`src/rtl/mybul_app.sv`:
```
// Player bullet controller: launches from the tank, advances one cell per move tick,
// reports the lowest-numbered live enemy it strikes, then holds off re-arming for a cool-down.
module mybul_app #(
   parameter int         X_MAX      = 16,
   parameter int         Y_MAX      = 20,
   parameter int         COOL_TICKS = 2,
   parameter logic [4:0] PARK       = 5'd31
) (
   input  logic       clk,
   input  logic       rst,
   input  logic       game_en,
   input  logic       move_tick,
   input  logic       bul_sht,
   input  logic [1:0] tank_dir_in,
   input  logic [4:0] tank_x_in,
   input  logic [4:0] tank_y_in,
   input  logic [4:0] en1_x,
   input  logic [4:0] en2_x,
   input  logic [4:0] en3_x,
   input  logic [4:0] en4_x,
   input  logic [4:0] en1_y,
   input  logic [4:0] en2_y,
   input  logic [4:0] en3_y,
   input  logic [4:0] en4_y,
   input  logic [3:0] en_alive,
   output logic [4:0] bul_x,
   output logic [4:0] bul_y,
   output logic       mybul_state_feedback,
   output logic [1:0] bul_dir,
   output logic [3:0] hit_pulse
);

   localparam int CW = (COOL_TICKS < 2) ? 1 : $clog2(COOL_TICKS + 1);

   typedef enum logic [1:0] {S_IDLE, S_FLY, S_END, S_COOL} state_t;

   state_t        state_q;
   logic [4:0]    x_q, y_q;
   logic          fb_q;
   logic [1:0]    dir_q;
   logic [3:0]    hit_q;
   logic [CW-1:0] cnt_q;

   logic [3:0]    match;
   logic [3:0]    hit_sel;
   logic [4:0]    nxt_x, nxt_y;

   // True when one more step in dir would leave the playfield.
   function automatic logic at_edge(input logic [1:0] dir, input logic [4:0] x, input logic [4:0] y);
      case (dir)
         2'b00:   at_edge = (y == 5'd0);
         2'b01:   at_edge = (y >= 5'(Y_MAX));
         2'b10:   at_edge = (x == 5'd0);
         default: at_edge = (x >= 5'(X_MAX));
      endcase
   endfunction

   always_comb begin
      match[0] = en_alive[0] && (en1_x == x_q) && (en1_y == y_q);
      match[1] = en_alive[1] && (en2_x == x_q) && (en2_y == y_q);
      match[2] = en_alive[2] && (en3_x == x_q) && (en3_y == y_q);
      match[3] = en_alive[3] && (en4_x == x_q) && (en4_y == y_q);
      hit_sel  = match & (~match + 4'd1);
   end

   always_comb begin
      nxt_x = x_q;
      nxt_y = y_q;
      case (dir_q)
         2'b00:   nxt_y = y_q - 5'd1;
         2'b01:   nxt_y = y_q + 5'd1;
         2'b10:   nxt_x = x_q - 5'd1;
         default: nxt_x = x_q + 5'd1;
      endcase
   end

   always_ff @(posedge clk) begin
      if (rst) begin
         state_q <= S_IDLE;
         x_q     <= PARK;
         y_q     <= PARK;
         fb_q    <= 1'b0;
         dir_q   <= 2'b00;
         hit_q   <= 4'b0000;
         cnt_q   <= '0;
      end else if (!game_en) begin
         state_q <= S_IDLE;
         x_q     <= PARK;
         y_q     <= PARK;
         fb_q    <= 1'b0;
         hit_q   <= 4'b0000;
         cnt_q   <= '0;
      end else begin
         hit_q <= 4'b0000;
         case (state_q)
            S_IDLE: begin
               if (bul_sht) begin
                  x_q     <= tank_x_in;
                  y_q     <= tank_y_in;
                  dir_q   <= tank_dir_in;
                  fb_q    <= 1'b1;
                  state_q <= S_FLY;
               end
            end
            S_FLY: begin
               // A hit freezes the bullet on the struck cell even if a tick arrives.
               if (|match) begin
                  hit_q   <= hit_sel;
                  state_q <= S_END;
               end else if (move_tick) begin
                  if (at_edge(dir_q, x_q, y_q)) begin
                     state_q <= S_END;
                  end else begin
                     x_q <= nxt_x;
                     y_q <= nxt_y;
                  end
               end
            end
            S_END: begin
               x_q     <= PARK;
               y_q     <= PARK;
               fb_q    <= 1'b0;
               cnt_q   <= CW'(COOL_TICKS);
               state_q <= (COOL_TICKS == 0) ? S_IDLE : S_COOL;
            end
            S_COOL: begin
               if (move_tick) begin
                  cnt_q <= cnt_q - CW'(1);
                  if (cnt_q <= CW'(1)) state_q <= S_IDLE;
               end
            end
            default: state_q <= S_IDLE;
         endcase
      end
   end

   assign bul_x                = x_q;
   assign bul_y                = y_q;
   assign mybul_state_feedback = fb_q;
   assign bul_dir              = dir_q;
   assign hit_pulse            = hit_q;

endmodule

```
`config.mk`:
```
export PLATFORM = asap7
export DESIGN_NAME = mybul_app
export DESIGN_NICKNAME = d
export VERILOG_FILES = /design/src/rtl/mybul_app.sv
export SDC_FILE = /design/constraint.sdc
export NUM_CORES = 1
export LEC_CHECK = 0
export BUFFER_PORTS_ARGS = -buffer_cell BUFx2_ASAP7_75t_R
export CAP_MARGIN = 20
export CORE_MARGIN = 2
export CORE_UTILIZATION = 49
export CORNER = TC
export DETAILED_ROUTE_END_ITERATION = 16
export PLACE_DENSITY = 0.79
export SLEW_MARGIN = 5
export SYNTH_ARGS = -nofsm -noshare
export SYNTH_HDL_FRONTEND = slang
export SYNTH_SLANG_ARGS = --single-unit
```
`constraint.sdc`:
```
# times in ps, capacitances in fF
create_clock -name clk -period 330 [get_ports clk]
set_input_delay 49.5 -clock clk [delete_from_list [all_inputs] [get_ports clk]]
set_output_delay 49.5 -clock clk [all_outputs]
set_load 2 [all_outputs]
```
; Word-level counts from Yosys, hierarchy flattened
; Index checks and enable logic that the tools add are counted.
[op_classes]
magnitude_cmp = 3
mux = 29
n_eq_ne = 23
bitwise_logic = 5
n_reduce_logical = 25
addsub = 6
[op_table]
columns = op, count
row1 = 5-bit == test, 8
row2 = 5-bit two-way mux, 8
row3 = 5-bit case mux with 3 select lines, 2
row4 = 5-bit case mux with 2 select lines, 2
row5 = 2-bit two-way mux, 7
row6 = "2-bit inequality test, second input constant", 7
row7 = 6-bit AND reduction, 2
row8 = "5-bit by 1-bit adder with 5-bit output, second input constant", 2
row9 = "5-bit greater-or-equal comparator, second input constant", 2
row10 = 5-bit logical NOT, 2
row11 = "5-bit by 1-bit subtractor with 5-bit output, second input constant", 2
row12 = "3-bit inequality test, second input constant", 3
row13 = 1-bit logical AND, 8
row14 = 2-bit case mux with 4 select lines, 1
row15 = 4-bit OR reduction, 2
row16 = "2-bit == test, second input constant", 3
row17 = 1-bit two-way mux, 6
row18 = 5-bit AND reduction, 1
row19 = "4-bit by 1-bit adder with 4-bit output, second input constant", 1
row20 = 4-bit bitwise AND, 1
row21 = "2-bit by 1-bit == test with 1-bit output, second input constant", 2
row22 = 2-bit logical NOT, 2
row23 = 4-bit NOT, 1
row24 = 2-bit case mux with 2 select lines, 1
row25 = 10 further kinds, 15
[totals]
wordCells = 98
ff_bits = 21
input_bits = 61

; Longest topological paths before layout
; Gate-level depths: netlist (run 1).
[logic_depth]
word_depth = 12
mapped_depth = 11

; Worst setup path after synthesis (run 1)
; OpenSTA, ideal clock, no wires.
[synth_path]
path_kind = register to register
from = register dir_q[0], in the netlist bul_dir[0]
to = register y_q[3], in the netlist bul_y[3]
path_stages_with_launch = 10
setup_time_ps = 6.2
path_slack_ps = -21.3
arrival_time_ps = 345.1
path_cell_list = DFFHQNx1 -> INVx1 -> AND2x2 -> FAx1 -> FAx1 -> XOR2x2 -> XNOR2x2 -> OA21x2 -> OA22x2 -> OA31x2
[synth_between]
elab_chain_len = 9
[synth_rtl]
columns = item, line_no
row1 = start: declaration, 40  ; logic [1:0] dir_q;
row2 = start signal: assignment, 100  ; dir_q <= tank_dir_in;
row3 = "2-bit == test, or another cell as far along", 50  ; case (dir)
row4 = 1-bit case mux with 3 select lines, 50
row5 = 1-bit two-way mux, 110  ; end else if (move_tick) begin
row6 = 1-bit two-way mux, 107  ; if (|match) begin
row7 = 1-bit two-way mux, 95  ; case (state_q)
row8 = 1-bit two-way mux, 86  ; end else if (!game_en) begin
row9 = 1-bit two-way mux, 78  ; if (rst) begin
row10 = 2-bit inequality test (no line), n/a
row11 = 6-bit AND reduction (no line), n/a
row12 = end signal: assignment, 99  ; y_q <= tank_y_in;
row13 = end signal: assignment, 115  ; y_q <= nxt_y;
row14 = end: declaration, 38  ; logic [4:0] x_q, y_q;
; Parallel ways exist; a longest one is shown, timed or not. The select of a mux whose other input is x is not followed.
; A chain may end at the register's enable or synchronous reset.

; Worst setup path in the final report (run 1)
[layout_path]
from = register x_q[1], in the netlist bul_x[1]
to = register y_q[4], in the netlist bul_y[4]
[layout_between]
elab_chain_len = 9
[layout_rtl]
columns = item, line_no
row1 = start: declaration, 38
row2 = start signal: assignment, 98  ; x_q <= tank_x_in;
row3 = start signal: assignment, 114  ; x_q <= nxt_x;
row4 = 5-bit greater-or-equal comparator or 5-bit logical NOT (tied branches), "54, 53"
row5 = 1-bit case mux with 3 select lines, 50
row6 = 1-bit two-way mux, 110
row7 = 1-bit two-way mux, 107
row8 = 1-bit two-way mux, 95
row9 = 1-bit two-way mux, 86
row10 = 1-bit two-way mux, 78
row11 = 2-bit inequality test (no line), n/a
row12 = 6-bit AND reduction (no line) *, n/a
; Mark *: on every way between the ends. The rest lies on a longest branch, timed or not. The select of a mux whose other input is x is not followed.

==> results of run 1 <==
-- sequential cells by signal, summed over array words and instances (netlist names) --
name and flops:
bul_dir 2, bul_x 5, bul_y 5, cnt_q 2, hit_pulse 4, mybul_state_feedback 1
state_q 2
-- how the worst min path moves through the flow --
stage / slack, ps / endpoint
2_1_floorplan: 75 / cnt_q[0]
3_3_place_gp: 78 / cnt_q[0]
3_5_place_dp: 79 / cnt_q[0]
4_1_cts: 41 / state_q[0]
5_1_grt: 41 / bul_y[4]
6_report: 42 / state_q[0]
-- worst reg2reg max path, stage delays in order, from the launching register on --
cell	delay, ps
DFFHQNx1	74
BUFx3	36
AND2x2	24
OR5x1	46
OA33x2	43
AO31x2	30
NAND2x1	29
OA31x2	36
-- layer usage --
layer	up-vias	part of all wire (%)	global-route usage (%)
M7	-	0	0
M6	0	0	0
M5	0	5.0	2.14
M4	52	13	2.40
M3	241	46	14.1
M2	1687	36	15.7
M1	1247	-	-
-- synthesized netlist by cell type (2+ instances only) --
library cell	count
OR2x2	6
OA21x2	10
NAND3x1	4
AO221x1	3
OR3x1	6
NAND2x1	18
XNOR2x2	19
BUFx3	9
AOI22x1	2
AND2x2	18
OA211x2	8
NOR2x1	11
AND5x1	8
OR4x1	5
FAx1	4
AO22x1	2
AO21x1	18
BUFx2	12
AND3x1	14
AO222x2	2
OA22x2	6
INVx1	32
OAI22x1	9
OA31x2	2
AOI21x1	7
XOR2x2	17
AND4x1	12
OAI21x1	6
DFFHQNx1	21
OR5x1	7
-- cell type report --
cell class / instances / area, um2
clock buffers: 4 / 0.292
multi-input cells: 227 / 26.7
flip-flops and latches: 21 / 6.14
fillers: 406 / 25.9
repair buffers: 108 / 8.56
inverters: 32 / 1.50
well taps: 62 / 1.81
-- stage by stage --
stage	utilization [%]	hold slack [ps]	instance area, um2
floorplan	-	75.5	36.1
global route	63.4	40.8	45.0
CTS	63.2	41.3	44.8
detailed placement	62.6	79.2	44.5
finish	63.4	42.4	45.0
global placement	62.6	77.6	44.5
-- power breakdown --
part | internal (mW) | switching (mW) | leakage, nW | total (mW)
Clock | 0.0124 | 0.0247 | 0.273 | 0.0371
Sequential | 0.0783 | 0.00301 | 4.64 | 0.0813
Combinational | 0.0600 | 0.0506 | 36.0 | 0.111
-- kinds of logic (layout without fill, tap and decap cells) --
kind of cell    Yosys count  in the layout  share of synthesized area [%]
xor+xnor                 37             37                           16.5
buf+inv                  54            144                           8.91
compound gates           77             77                           26.1
fa+ha+maj                 4              4                           2.27
simple gates            109            109                           29.2
flops                    21             21                           17.0
-- timing repair --
| item | CTS | global route |
|---|---|---|
| endpoints found under the setup margin | 2 | 4 |
| pin swaps | 3 | 7 |
| resized for setup | 2 | 2 |
| setup buffers | 0 | 2 |
==> flow_summary.html, run 1 <==
<table>
<tr><th>Metric</th><th>Value</th></tr>
<tr><th colspan="2">Drt</th></tr>
<tr><td>Residual antenna-violating net count after detailed routing</td><td>0</td></tr>
<tr><td>Avg Vias per Cell</td><td>7.11</td></tr>
<tr><td>First-pass detailed-route iteration total</td><td>3</td></tr>
<tr><td>Length of routed M4 wiring</td><td>122 um</td></tr>
<tr><td>M2 Wirelength</td><td>341 um</td></tr>
<tr><td>Routed wire length</td><td>955 um</td></tr>
<tr><td>DRC marker count from the first detailed-route iteration</td><td>30</td></tr>
<tr><td>M3 wire len</td><td>444 um</td></tr>
<tr><td>WL per Instance</td><td>2.10 um</td></tr>
<tr><td>Count of unresolved DRC violations after routing</td><td>0</td></tr>
<tr><td>Vias</td><td>3227</td></tr>
<tr><th colspan="2">Final layout</th></tr>
<tr><td>Post-layout instance count excluding filler cells</td><td>454</td></tr>
<tr><td>Area added between synthesis and finish</td><td>25.1%</td></tr>
<tr><td>Share of post-route cells with drive strength above 1</td><td>52.8%</td></tr>
<tr><td>Layout net count</td><td>458</td></tr>
<tr><td>Ant diodes</td><td>0</td></tr>
<tr><td>Most frequent standard cell in the layout excluding fill and tap cells</td><td>BUFx2</td></tr>
<tr><td>Commonest cells after routing, fill and taps aside</td><td>BUFx2, INVx1, BUFx3, DFFHQNx1, XNOR2x2</td></tr>
<tr><th colspan="2">Yosys</th></tr>
<tr><td>Post-synthesis instance area</td><td>36.0 um2</td></tr>
<tr><td>Synthesis warning total</td><td>1</td></tr>
<tr><td>Async set or reset register ratio after synthesis</td><td>0%</td></tr>
<tr><td>Library cell occupying the most area in the post-synthesis netlist</td><td>DFFHQNx1</td></tr>
<tr><td>Synth Net Count</td><td>367</td></tr>
<tr><td>Register bit total from synthesis</td><td>21</td></tr>
<tr><td>Sequential share of the synthesized area</td><td>17.0%</td></tr>
<tr><td>Per-instance average area after synthesis</td><td>0.119 um2</td></tr>
<tr><td>Main synth FF type</td><td>DFFHQNx1</td></tr>
<tr><td>Cell types with the largest area share after synthesis</td><td>DFFHQNx1, XNOR2x2, XOR2x2</td></tr>
<tr><td>Cell count after synthesis</td><td>302</td></tr>
<tr><td>Count of different cell masters after synthesis</td><td>34</td></tr>
<tr><td>Yosys top cell area share</td><td>17.0%</td></tr>
<tr><th colspan="2">Placement</th></tr>
<tr><td>Cell total after placement</td><td>448</td></tr>
<tr><td>Placement-stage worst setup slack</td><td>-3.33 ps</td></tr>
<tr><td>DP HPWL</td><td>788 um</td></tr>
<tr><td>Global placement routability congestion</td><td>0.534</td></tr>
<tr><td>Count of port buffers added during placement</td><td>77</td></tr>
<tr><th colspan="2">Die</th></tr>
<tr><td>Die height</td><td>12.6 um</td></tr>
<tr><td>Placeable core region</td><td>71.0 um2</td></tr>
<tr><td>Number of ports placed on the die boundary</td><td>78</td></tr>
<tr><td>Cell row count</td><td>31</td></tr>
<tr><td>Initial standard-cell utilization of the core</td><td>50.7%</td></tr>
<tr><td>Overall die area</td><td>158 um2</td></tr>
<tr><td>Floorplan die width</td><td>12.6 um</td></tr>
<tr><th colspan="2">Critical path</th></tr>
<tr><td>Crit-path leading delay family</td><td>compound AO/OA/AOI/OAI gates</td></tr>
<tr><td>Reg-to-reg critical path startpoint</td><td>bul_x[1]</td></tr>
<tr><td>Crit start category</td><td>register</td></tr>
<tr><td>Cells along the critical path</td><td>BUFx3, AND2x2, OR5x1, OA33x2, AO31x2, NAND2x1, OA31x2</td></tr>
<tr><td>Critical Path End Type</td><td>register</td></tr>
<tr><td>Reg2Reg Depth</td><td>7</td></tr>
<tr><td>Instance count on the critical path</td><td>7</td></tr>
<tr><td>Number of buffer and inverter instances along the worst setup path</td><td>1</td></tr>
<tr><td>Maximum fanout along the worst path</td><td>6</td></tr>
<tr><td>Critical-path cell with the highest stage delay</td><td>DFFHQNx1</td></tr>
<tr><td>Arrival time of data at the critical path endpoint</td><td>367 ps</td></tr>
<tr><td>Launch point of the worst path</td><td>bul_x[1]</td></tr>
<tr><td>Delay contributed by the slowest stage of the critical path</td><td>74 ps</td></tr>
<tr><td>Critical Setup Path Class</td><td>register to register</td></tr>
<tr><td>End point of the critical path</td><td>bul_y[4]</td></tr>
<tr><td>Capturing point of the worst reg2reg path</td><td>bul_y[4]</td></tr>
<tr><td>Internal reg-to-reg setup slack</td><td>1 ps</td></tr>
<tr><td>Required time at the endpoint of the critical path</td><td>368 ps</td></tr>
<tr><th colspan="2">Clock network</th></tr>
<tr><td>TritonCTS clock tree</td><td>built</td></tr>
<tr><td>Cell at the root of the clock tree</td><td>BUFx2</td></tr>
<tr><td>H-tree lvl count</td><td>1</td></tr>
<tr><td>CTS sink cnt</td><td>21</td></tr>
<tr><td>Clock insertion delay at the later pin of the skew report</td><td>49 ps</td></tr>
<tr><td>Number of CTS-inserted buffers</td><td>3</td></tr>
<tr><td>Count of hold-fix buffers inserted at cts</td><td>0</td></tr>
<tr><td>Number of buffers between clock root and the deepest sink</td><td>2</td></tr>
<tr><td>Clk pin slew, worst setup/hold paths</td><td>39 ps</td></tr>
<tr><th colspan="2">Power and ir drop</th></tr>
<tr><td>Leakage component of the power</td><td>41.0 nW</td></tr>
<tr><td>IR Drop Worst-Case VDD</td><td>1.69 mV</td></tr>
<tr><td>Sum of internal, switching and leakage power</td><td>229 uW</td></tr>
<tr><td>Power density of the placed cells</td><td>5090 mW/mm2</td></tr>
<tr><th colspan="2">STA</th></tr>
<tr><td>Tightest Pin Transition</td><td>83.8 ps</td></tr>
<tr><td>Setup repair after global routing missed its margin</td><td>true</td></tr>
<tr><td>Least setup slack across all paths after layout</td><td>1.47 ps</td></tr>
<tr><td>Final hold violation count</td><td>0</td></tr>
<tr><td>Slew HR</td><td>73.8%</td></tr>
<tr><td>Min Tclk post-route</td><td>329 ps</td></tr>
<tr><td>Setup violation total in the final timing report</td><td>0</td></tr>
<tr><td>Final worst clock skew</td><td>4.25 ps</td></tr>
<tr><td>Max Clk Rate</td><td>3.04 GHz</td></tr>
<tr><td>Crit share post-route</td><td>99.6%</td></tr>
<tr><td>Total count of max-transition violations in the final report</td><td>0</td></tr>
<tr><td>Setup total negative slack</td><td>0 ps</td></tr>
<tr><th colspan="2">GRT</th></tr>
<tr><td>First-pass GRT wire length</td><td>1.50 mm</td></tr>
<tr><td>Pin count of the biggest net entering global routing</td><td>18</td></tr>
<tr><td>Via count of the first global-routing pass</td><td>3005</td></tr>
<tr><td>Total Routing Usage GR</td><td>7.10%</td></tr>
<tr><td>Aggregate global routing overflow</td><td>0</td></tr>
<tr><th colspan="2">Min path</th></tr>
<tr><td>Worst hold path depth</td><td>3</td></tr>
<tr><td>Worst min path class</td><td>input pin to register</td></tr>
<tr><td>Beginning of the worst hold path</td><td>bul_sht</td></tr>
<tr><th colspan="2">Flow run</th></tr>
<tr><td>Max-cap violations</td><td>0</td></tr>
<tr><th colspan="2">Status</th></tr>
<tr><td>Result of the run</td><td>completed</td></tr>
</table>
Note: power is estimated with default switching activity, not from simulation.
==> inputs of run 2 (changes only) <==
==> config.mk (replaced) <==
export PLATFORM = asap7
export DESIGN_NAME = mybul_app
export DESIGN_NICKNAME = d
export VERILOG_FILES = /design/src/rtl/mybul_app.sv
export SDC_FILE = /design/constraint.sdc
export NUM_CORES = 1
export LEC_CHECK = 0
export CORE_MARGIN = 2
export CORE_UTILIZATION = 55
export CORNER = TC
export DETAILED_ROUTE_END_ITERATION = 16
export DONT_BUFFER_PORTS = 1
export PLACE_DENSITY = 0.85
export SLEW_MARGIN = 5
export SYNTH_ARGS = -nofsm -noshare
export SYNTH_HDL_FRONTEND = slang
export SYNTH_SLANG_ARGS = --single-unit
==> run 2 against run 1 <==
Register-to-register slack better by 7 ps. Non-clock buffer count down 72. Count of clock-buffer cells in the layout is the same. Critical path depth is the same. Clock power up 27%. Sequential cell count stayed put. Final cell count fell by 17%. Clock skew increased by 0.23 ps. Via count decreased by 8.1%. Largest cell class unchanged.
==> flow_summary.html, run 2 (same netlist as run 1, synthesis figures left out) <==
<table>
<tr><th>Metric</th><th>Value</th></tr>
<tr><th colspan="2">Placement</th></tr>
<tr><td>Placement-stage worst setup slack</td><td>5.14 ps (was -3.33 ps)</td></tr>
<tr><td>DP HPWL</td><td>787 um (was 788 um)</td></tr>
<tr><td>Count of port buffers added during placement</td><td>0 (was 77)</td></tr>
<tr><td>Cell total after placement</td><td>374 (was 448)</td></tr>
<tr><td>Global placement routability congestion</td><td>0.545 (was 0.534)</td></tr>
<tr><th colspan="2">Drt</th></tr>
<tr><td>Residual antenna-violating net count after detailed routing</td><td>0 (unchanged)</td></tr>
<tr><td>Avg Vias per Cell</td><td>7.82 (was 7.11)</td></tr>
<tr><td>Count of unresolved DRC violations after routing</td><td>0 (unchanged)</td></tr>
<tr><td>DRC marker count from the first detailed-route iteration</td><td>100 (was 30)</td></tr>
<tr><td>WL per Instance</td><td>2.51 um (was 2.10 um)</td></tr>
<tr><td>Routed wire length</td><td>952 um (was 955 um)</td></tr>
<tr><td>First-pass detailed-route iteration total</td><td>4 (was 3)</td></tr>
<tr><td>Vias</td><td>2964 (was 3227)</td></tr>
<tr><th colspan="2">STA</th></tr>
<tr><td>Min Tclk post-route</td><td>322 ps (was 329 ps)</td></tr>
<tr><td>Setup total negative slack</td><td>0 ps (unchanged)</td></tr>
<tr><td>Total count of max-transition violations in the final report</td><td>0 (unchanged)</td></tr>
<tr><td>Final hold violation count</td><td>0 (unchanged)</td></tr>
<tr><td>Least setup slack across all paths after layout</td><td>8.28 ps (was 1.47 ps)</td></tr>
<tr><td>Tightest Pin Transition</td><td>76.3 ps (was 83.8 ps)</td></tr>
<tr><td>Final worst clock skew</td><td>4.48 ps (was 4.25 ps)</td></tr>
<tr><td>Setup repair after global routing missed its margin</td><td>true (unchanged)</td></tr>
<tr><td>Crit share post-route</td><td>97.5% (was 99.6%)</td></tr>
<tr><td>Slew HR</td><td>76.2% (was 73.8%)</td></tr>
<tr><td>Setup violation total in the final timing report</td><td>0 (unchanged)</td></tr>
<tr><td>Max Clk Rate</td><td>3.11 GHz (was 3.04 GHz)</td></tr>
<tr><th colspan="2">Critical path</th></tr>
<tr><td>Crit start category</td><td>register (unchanged)</td></tr>
<tr><td>Maximum fanout along the worst path</td><td>6 (unchanged)</td></tr>
<tr><td>Critical Path End Type</td><td>register (unchanged)</td></tr>
<tr><td>Arrival time of data at the critical path endpoint</td><td>359 ps (was 367 ps)</td></tr>
<tr><td>Required time at the endpoint of the critical path</td><td>367 ps (was 368 ps)</td></tr>
<tr><td>Critical Setup Path Class</td><td>register to register (unchanged)</td></tr>
<tr><th colspan="2">Power and ir drop</th></tr>
<tr><td>Sum of internal, switching and leakage power</td><td>220 uW (was 229 uW)</td></tr>
<tr><td>Combinational Power Share</td><td>41.9% (was 48.3%)</td></tr>
<tr><td>Internal cell power</td><td>150 uW (was 151 uW)</td></tr>
<tr><td>Switching share of power</td><td>31.8% (was 34.2%)</td></tr>
<tr><td>IR Drop Worst-Case VDD</td><td>1.80 mV (was 1.69 mV)</td></tr>
<tr><td>Clock power frac</td><td>21.4% (was 16.2%)</td></tr>
<tr><td>Switching power of the nets</td><td>70.1 uW (was 78.4 uW)</td></tr>
<tr><td>Sequential cell fraction of total power</td><td>36.7% (was 35.5%)</td></tr>
<tr><td>Power density of the placed cells</td><td>5510 mW/mm2 (was 5090 mW/mm2)</td></tr>
<tr><td>Leakage component of the power</td><td>35.8 nW (was 41.0 nW)</td></tr>
<tr><th colspan="2">Final layout</th></tr>
<tr><td>Commonest cells after routing, fill and taps aside</td><td>BUFx3, INVx1, DFFHQNx1, XNOR2x2 (was BUFx2, INVx1, BUFx3, DFFHQNx1, XNOR2x2)</td></tr>
<tr><td>Share of post-route cells with drive strength above 1</td><td>41.7% (was 52.8%)</td></tr>
<tr><td>Fillers</td><td>332 (was 406)</td></tr>
<tr><td>Post-layout instance count excluding filler cells</td><td>379 (was 454)</td></tr>
<tr><td>Most frequent standard cell in the layout excluding fill and tap cells</td><td>BUFx3 (was BUFx2)</td></tr>
<tr><td>Area of the multi-input gates</td><td>26.9 um2 (was 26.7 um2)</td></tr>
<tr><td>Area added between synthesis and finish</td><td>11.1% (was 25.1%)</td></tr>
<tr><td>Layout net count</td><td>387 (was 458)</td></tr>
<tr><td>Fin util</td><td>63.9% (was 63.4%)</td></tr>
<tr><td>Ant diodes</td><td>0 (unchanged)</td></tr>
<tr><td>Total area of sequential cells</td><td>6.12 um2 (was 6.14 um2)</td></tr>
<tr><th colspan="2">GRT</th></tr>
<tr><td>Total Routing Usage GR</td><td>7.49% (was 7.10%)</td></tr>
<tr><td>First-pass GRT wire length</td><td>1.44 mm (was 1.50 mm)</td></tr>
<tr><td>Aggregate global routing overflow</td><td>0 (unchanged)</td></tr>
<tr><td>Via count of the first global-routing pass</td><td>2800 (was 3005)</td></tr>
<tr><td>Pin count of the biggest net entering global routing</td><td>18 (unchanged)</td></tr>
<tr><th colspan="2">Clock network</th></tr>
<tr><td>Clock insertion delay at the later pin of the skew report</td><td>50 ps (was 49 ps)</td></tr>
<tr><td>TritonCTS clock tree</td><td>built (unchanged)</td></tr>
<tr><td>Number of buffers between clock root and the deepest sink</td><td>2 (unchanged)</td></tr>
<tr><td>CTS sink cnt</td><td>21 (unchanged)</td></tr>
<tr><td>H-tree lvl count</td><td>1 (unchanged)</td></tr>
<tr><td>Number of CTS-inserted buffers</td><td>3 (unchanged)</td></tr>
<tr><td>Count of hold-fix buffers inserted at cts</td><td>0 (unchanged)</td></tr>
<tr><td>Clk pin slew, worst setup/hold paths</td><td>40 ps (was 39 ps)</td></tr>
<tr><td>Cell at the root of the clock tree</td><td>BUFx2 (unchanged)</td></tr>
<tr><th colspan="2">Min path</th></tr>
<tr><td>Worst min path class</td><td>input pin to register (unchanged)</td></tr>
<tr><th colspan="2">Die</th></tr>
<tr><td>Overall die area</td><td>146 um2 (was 158 um2)</td></tr>
<tr><td>Cell row count</td><td>29 (was 31)</td></tr>
<tr><td>Placeable core region</td><td>62.6 um2 (was 71.0 um2)</td></tr>
<tr><td>Initial standard-cell utilization of the core</td><td>57.5% (was 50.7%)</td></tr>
<tr><td>Number of ports placed on the die boundary</td><td>78 (unchanged)</td></tr>
<tr><td>Floorplan die width</td><td>12.1 um (was 12.6 um)</td></tr>
<tr><td>Die height</td><td>12.1 um (was 12.6 um)</td></tr>
<tr><th colspan="2">Flow run</th></tr>
<tr><td>Max-cap violations</td><td>0 (unchanged)</td></tr>
<tr><th colspan="2">Status</th></tr>
<tr><td>Result of the run</td><td>completed (unchanged)</td></tr>
</table>
==> run 2: metal layers <==
layer / GRT usage (%) / wire length [um]
M2: 15.0 / 309
M5: 3.80 / 87
M4: 3.86 / 136
M7: 0 / 0
M3: 14.1 / 418
M6: 0 / 0
==> run 2: cell type report <==
cell class                 count  share of cell area (%)
inverter                      32                    3.68
sequential                    21                    15.3
multi-input combinational    228                    67.3
tap                           58                    4.23
clock buffer                   4                    1.06
timing repair buffer          36                    8.46
==> run 2: worst paths after layout <==
path	from	to	slack [ps]	depth (start not counted)
max	bul_y[2]	bul_x[2]	8	7
min	game_en	bul_x[2]	15	2
max reg2reg	bul_y[2]	bul_x[2]	8	7
min reg2reg	cnt_q[0]	cnt_q[0]	77	2
==> run 2: metrics by stage <==
stage | hold slack, ps | instance area (um2)
floorplan | 75.5 | 36.1
global placement | 73.7 | 39.3
detailed placement | 74.2 | 39.3
CTS | 14.7 | 39.8
global route | 13.0 | 40.0
finish | 14.7 | 40.0
==> run 2: power by group through the flow <==
stage | registers, mW | clock network (mW) | logic (mW)
2_1_floorplan | 0.0840 | 0 | 0.0784
3_3_place_gp | 0.0842 | 0 | 0.0905
3_5_place_dp | 0.0842 | 0 | 0.0916
4_1_cts | 0.0808 | 0.0466 | 0.0918
5_1_grt | 0.0810 | 0.0493 | 0.0960
6_report | 0.0808 | 0.0473 | 0.0923
==> run 2: worst max-delay path: stages, from the launching register on <==
cell and delay [ps]:
DFFHQNx1 72, AO222x2 48, OR5x1 48, OR5x1 50
AO31x2 33, BUFx3 25, AND4x1 18, AOI21x1 12
==> run 2: repair_timing <==
item | in CTS | in global routing
endpoints found under the setup margin | 0 | 6
hold endpoints to repair | 0 | 0
setup buffers | 0 | 0
resized for setup | 0 | 0
==> inputs of run 3 (changes only) <==
--- a/config.mk
+++ b/config.mk
@@ -5,12 +5,12 @@
 export SDC_FILE = /design/constraint.sdc
 export NUM_CORES = 1
 export LEC_CHECK = 0
+export BUFFER_PORTS_ARGS = -buffer_cell BUFx2_ASAP7_75t_R
 export CORE_MARGIN = 2
-export CORE_UTILIZATION = 55
+export CORE_UTILIZATION = 49
 export CORNER = TC
 export DETAILED_ROUTE_END_ITERATION = 16
-export DONT_BUFFER_PORTS = 1
-export PLACE_DENSITY = 0.85
+export PLACE_DENSITY = 0.88
 export SLEW_MARGIN = 5
 export SYNTH_ARGS = -nofsm -noshare
 export SYNTH_HDL_FRONTEND = slang
==> constraint.sdc (replaced) <==
# times in ps, capacitances in fF
create_clock -name clk -period 330 [get_ports clk]
set_input_delay 33 -clock clk [delete_from_list [all_inputs] [get_ports clk]]
set_output_delay 33 -clock clk [all_outputs]
set_load 2 [all_outputs]
==> run 3 against run 2 <==
Combinational power is 21% higher. Sequential share of layout area is 1.7 points lower. Sequential cell count stayed put. Clock skew is 0.43 ps lower. Power is 10% higher. First-iteration DRC count is 46% lower. Core utilization is 0.072 points lower. Final area is 13% higher. Fmax is 2.2% lower. Global-route usage is 0.39 points lower. Setup slack worse by 7.3 ps. Critical endpoint is now bul_y[4].
==> flow_summary.html, run 3 (same netlist as run 1, synthesis figures left out) <==
<table>
<tr><th>Metric</th><th>Value</th></tr>
<tr><th colspan="2">Drt</th></tr>
<tr><td>Count of unresolved DRC violations after routing</td><td>0 (unchanged)</td></tr>
<tr><td>Vias</td><td>3290 (was 2964)</td></tr>
<tr><td>First-pass detailed-route iteration total</td><td>3 (was 4)</td></tr>
<tr><td>Residual antenna-violating net count after detailed routing</td><td>0 (unchanged)</td></tr>
<tr><td>Routed wire length</td><td>976 um (was 952 um)</td></tr>
<tr><td>DRC marker count from the first detailed-route iteration</td><td>54 (was 100)</td></tr>
<tr><td>Avg Vias per Cell</td><td>7.23 (was 7.82)</td></tr>
<tr><td>WL per Instance</td><td>2.15 um (was 2.51 um)</td></tr>
<tr><th colspan="2">Clock network</th></tr>
<tr><td>Clk pin slew, worst setup/hold paths</td><td>41 ps (was 40 ps)</td></tr>
<tr><td>Clock insertion delay at the later pin of the skew report</td><td>50 ps (about the same)</td></tr>
<tr><td>Count of hold-fix buffers inserted at cts</td><td>0 (unchanged)</td></tr>
<tr><td>Number of buffers between clock root and the deepest sink</td><td>2 (unchanged)</td></tr>
<tr><td>CTS sink cnt</td><td>21 (unchanged)</td></tr>
<tr><td>Cell at the root of the clock tree</td><td>BUFx2 (unchanged)</td></tr>
<tr><td>TritonCTS clock tree</td><td>built (unchanged)</td></tr>
<tr><td>Number of CTS-inserted buffers</td><td>3 (unchanged)</td></tr>
<tr><td>H-tree lvl count</td><td>1 (unchanged)</td></tr>
<tr><th colspan="2">Final layout</th></tr>
<tr><td>Fillers</td><td>353 (was 332)</td></tr>
<tr><td>Area added between synthesis and finish</td><td>25.8% (was 11.1%)</td></tr>
<tr><td>Commonest cells after routing, fill and taps aside</td><td>BUFx2, INVx1, BUFx3, XNOR2x2, DFFHQNx1 (was BUFx3, INVx1, DFFHQNx1, XNOR2x2)</td></tr>
<tr><td>Ant diodes</td><td>0 (unchanged)</td></tr>
<tr><td>Finished layout cell area</td><td>45.3 um2 (was 40.0 um2)</td></tr>
<tr><td>Post-layout instance count excluding filler cells</td><td>455 (was 379)</td></tr>
<tr><td>Share of post-route cells with drive strength above 1</td><td>53.4% (was 41.7%)</td></tr>
<tr><td>Fin util</td><td>63.8% (was 63.9%)</td></tr>
<tr><td>Most frequent standard cell in the layout excluding fill and tap cells</td><td>BUFx2 (was BUFx3)</td></tr>
<tr><td>Layout net count</td><td>459 (was 387)</td></tr>
<tr><th colspan="2">Critical path</th></tr>
<tr><td>Internal reg-to-reg setup slack</td><td>1 ps (was 8 ps)</td></tr>
<tr><td>Number of buffer and inverter instances along the worst setup path</td><td>3 (was 1)</td></tr>
<tr><td>Required time at the endpoint of the critical path</td><td>369 ps (was 367 ps)</td></tr>
<tr><td>Arrival time of data at the critical path endpoint</td><td>368 ps (was 359 ps)</td></tr>
<tr><td>Crit-path leading delay family</td><td>compound AO/OA/AOI/OAI gates (was simple AND/OR/NAND/NOR gates)</td></tr>
<tr><td>Reg2Reg Depth</td><td>10 (was 7)</td></tr>
<tr><td>Critical-path cell with the highest stage delay</td><td>DFFHQNx1 (unchanged)</td></tr>
<tr><td>Cells along the critical path</td><td>INVx2, AND2x4, FAx1, BUFx3, INVx2, OA211x2, AO21x1, XNOR2x2, OA22x2, OA31x2 (was AO222x2, OR5x1, OR5x1, AO31x2, BUFx3, AND4x1, AOI21x1)</td></tr>
<tr><td>Delay contributed by the slowest stage of the critical path</td><td>72 ps (about the same)</td></tr>
<tr><td>Reg-to-reg critical path startpoint</td><td>bul_dir[0] (was bul_y[2])</td></tr>
<tr><td>Critical Path End Type</td><td>register (unchanged)</td></tr>
<tr><td>Maximum fanout along the worst path</td><td>4 (was 6)</td></tr>
<tr><td>Crit start category</td><td>register (unchanged)</td></tr>
<tr><td>Capturing point of the worst reg2reg path</td><td>bul_y[4] (was bul_x[2])</td></tr>
<tr><td>Critical Setup Path Class</td><td>register to register (unchanged)</td></tr>
<tr><td>CP dominant cell by count</td><td>INVx2 (was OR5x1)</td></tr>
<tr><th colspan="2">Die</th></tr>
<tr><td>Overall die area</td><td>158 um2 (was 146 um2)</td></tr>
<tr><td>Floorplan die width</td><td>12.6 um (was 12.1 um)</td></tr>
<tr><td>Cell row count</td><td>31 (was 29)</td></tr>
<tr><td>Placeable core region</td><td>71.0 um2 (was 62.6 um2)</td></tr>
<tr><td>Initial standard-cell utilization of the core</td><td>50.7% (was 57.5%)</td></tr>
<tr><td>Number of ports placed on the die boundary</td><td>78 (unchanged)</td></tr>
<tr><td>Die height</td><td>12.6 um (was 12.1 um)</td></tr>
<tr><th colspan="2">Min path</th></tr>
<tr><td>Worst hold path depth</td><td>3 (was 2)</td></tr>
<tr><td>Worst min path class</td><td>input pin to register (unchanged)</td></tr>
<tr><td>Beginning of the worst hold path</td><td>bul_sht (was game_en)</td></tr>
<tr><td>Hold Path End</td><td>state_q[0] (was bul_x[2])</td></tr>
<tr><th colspan="2">Placement</th></tr>
<tr><td>Count of port buffers added during placement</td><td>77 (was 0)</td></tr>
<tr><td>Global placement routability congestion</td><td>0.552 (was 0.545)</td></tr>
<tr><td>Area after detailed placement</td><td>44.1 um2 (was 39.3 um2)</td></tr>
<tr><td>Placement-stage worst setup slack</td><td>0.409 ps (was 5.14 ps)</td></tr>
<tr><td>DP HPWL</td><td>797 um (was 787 um)</td></tr>
<tr><td>Cell total after placement</td><td>445 (was 374)</td></tr>
<tr><th colspan="2">GRT</th></tr>
<tr><td>Aggregate global routing overflow</td><td>0 (unchanged)</td></tr>
<tr><td>First-pass GRT wire length</td><td>1.50 mm (was 1.44 mm)</td></tr>
<tr><td>Via count of the first global-routing pass</td><td>3017 (was 2800)</td></tr>
<tr><td>Total Routing Usage GR</td><td>7.10% (was 7.49%)</td></tr>
<tr><td>Pin count of the biggest net entering global routing</td><td>18 (unchanged)</td></tr>
<tr><th colspan="2">Power and ir drop</th></tr>
<tr><td>Sum of internal, switching and leakage power</td><td>242 uW (was 220 uW)</td></tr>
<tr><td>IR Drop Worst-Case VDD</td><td>2.30 mV (was 1.80 mV)</td></tr>
<tr><td>Power density of the placed cells</td><td>5350 mW/mm2 (was 5510 mW/mm2)</td></tr>
<tr><td>Leakage component of the power</td><td>41.3 nW (was 35.8 nW)</td></tr>
<tr><th colspan="2">STA</th></tr>
<tr><td>Max Clk Rate</td><td>3.04 GHz (was 3.11 GHz)</td></tr>
<tr><td>Setup repair after global routing missed its margin</td><td>true (unchanged)</td></tr>
<tr><td>Final worst clock skew</td><td>4.05 ps (was 4.48 ps)</td></tr>
<tr><td>Setup total negative slack</td><td>0 ps (unchanged)</td></tr>
<tr><td>Final hold violation count</td><td>0 (unchanged)</td></tr>
<tr><td>Min Tclk post-route</td><td>329 ps (was 322 ps)</td></tr>
<tr><td>Setup violation total in the final timing report</td><td>0 (unchanged)</td></tr>
<tr><td>Worst-case hold slack</td><td>22.3 ps (was 14.7 ps)</td></tr>
<tr><td>Least setup slack across all paths after layout</td><td>0.967 ps (was 8.28 ps)</td></tr>
<tr><td>Total count of max-transition violations in the final report</td><td>0 (unchanged)</td></tr>
<tr><td>Tightest Pin Transition</td><td>106 ps (was 76.3 ps)</td></tr>
<tr><td>Slew HR</td><td>66.7% (was 76.2%)</td></tr>
<tr><td>Crit share post-route</td><td>99.7% (was 97.5%)</td></tr>
<tr><th colspan="2">Status</th></tr>
<tr><td>Result of the run</td><td>completed (unchanged)</td></tr>
<tr><th colspan="2">Flow run</th></tr>
<tr><td>Max-cap violations</td><td>0 (unchanged)</td></tr>
</table>
run 3: changes by cell type in the layout (fill, tap and decap cells not counted):
cell | previous run | this run
INVx1 | 29 | 28
NAND2x2 | 0 | 1
AO31x2 | 2 | 1
DFFHQNx1 | 21 | 19
NAND2x1 | 18 | 17
AND2x2 | 18 | 17
INVx2 | 2 | 3
BUFx2 | 3 | 80
AND2x4 | 0 | 1
BUFx3 | 32 | 28
DFFHQNx2 | 0 | 2
run 3: cell type report:
cell class | instances | area, um2 | area share (%)
Multi-Input combinational cell | 227 | 26.8 | 59.1
Timing Repair Buffer | 109 | 8.65 | 19.1
Sequential cell | 21 | 6.15 | 13.6
Tap cell | 62 | 1.81 | 3.99
Inverter | 32 | 1.49 | 3.28
Clock buffer | 4 | 0.423 | 0.933
run 3: where the power goes:
| group | switching (mW) | internal, mW |
|---|---|---|
| Combinational | 0.0511 | 0.0612 |
| Clock | 0.0261 | 0.0221 |
| Sequential | 0.00353 | 0.0783 |
run 3: per-layer routing:
| layer | routed length (um) | vias to the layer above | part of all wire [%] | global-route usage [%] |
|---|---|---|---|---|
| M1 | - | 1248 | - | - |
| M2 | 331 | 1679 | 34 | 15.0 |
| M3 | 475 | 310 | 49 | 14.8 |
| M4 | 123 | 53 | 13 | 2.35 |
| M5 | 45 | 0 | 4.6 | 2.01 |
| M6 | 0 | 0 | 0 | 0 |
| M7 | 0 | - | 0 | 0 |
run 3: worst max path at each step:
stage,startpoint,to,slack (ps),cells past startpoint
floorplan,bul_dir[0],bul_y[3],-10,9
global placement,bul_y[2],bul_y[4],4,6
detailed placement,bul_dir[1],bul_y[3],0.4,8
CTS,bul_dir[0],bul_y[4],0.7,10
global route,bul_dir[1],bul_x[3],-5,10
finish,bul_dir[0],bul_y[4],1,10
run 3: worst reg2reg max path: stages (launching register included):
cell and delay (ps):
DFFHQNx1 72, INVx2 15, AND2x4 24, FAx1 33
BUFx3 31, INVx2 7, OA211x2 33, AO21x1 24
XNOR2x2 29, OA22x2 24, OA31x2 26
run 3: what timing repair did:
action                                  4_1_cts  5_1_grt
resized for setup                             0        6
pin swaps                                     2        4
setup buffers                                 3        3
endpoints found under the setup margin        3        7
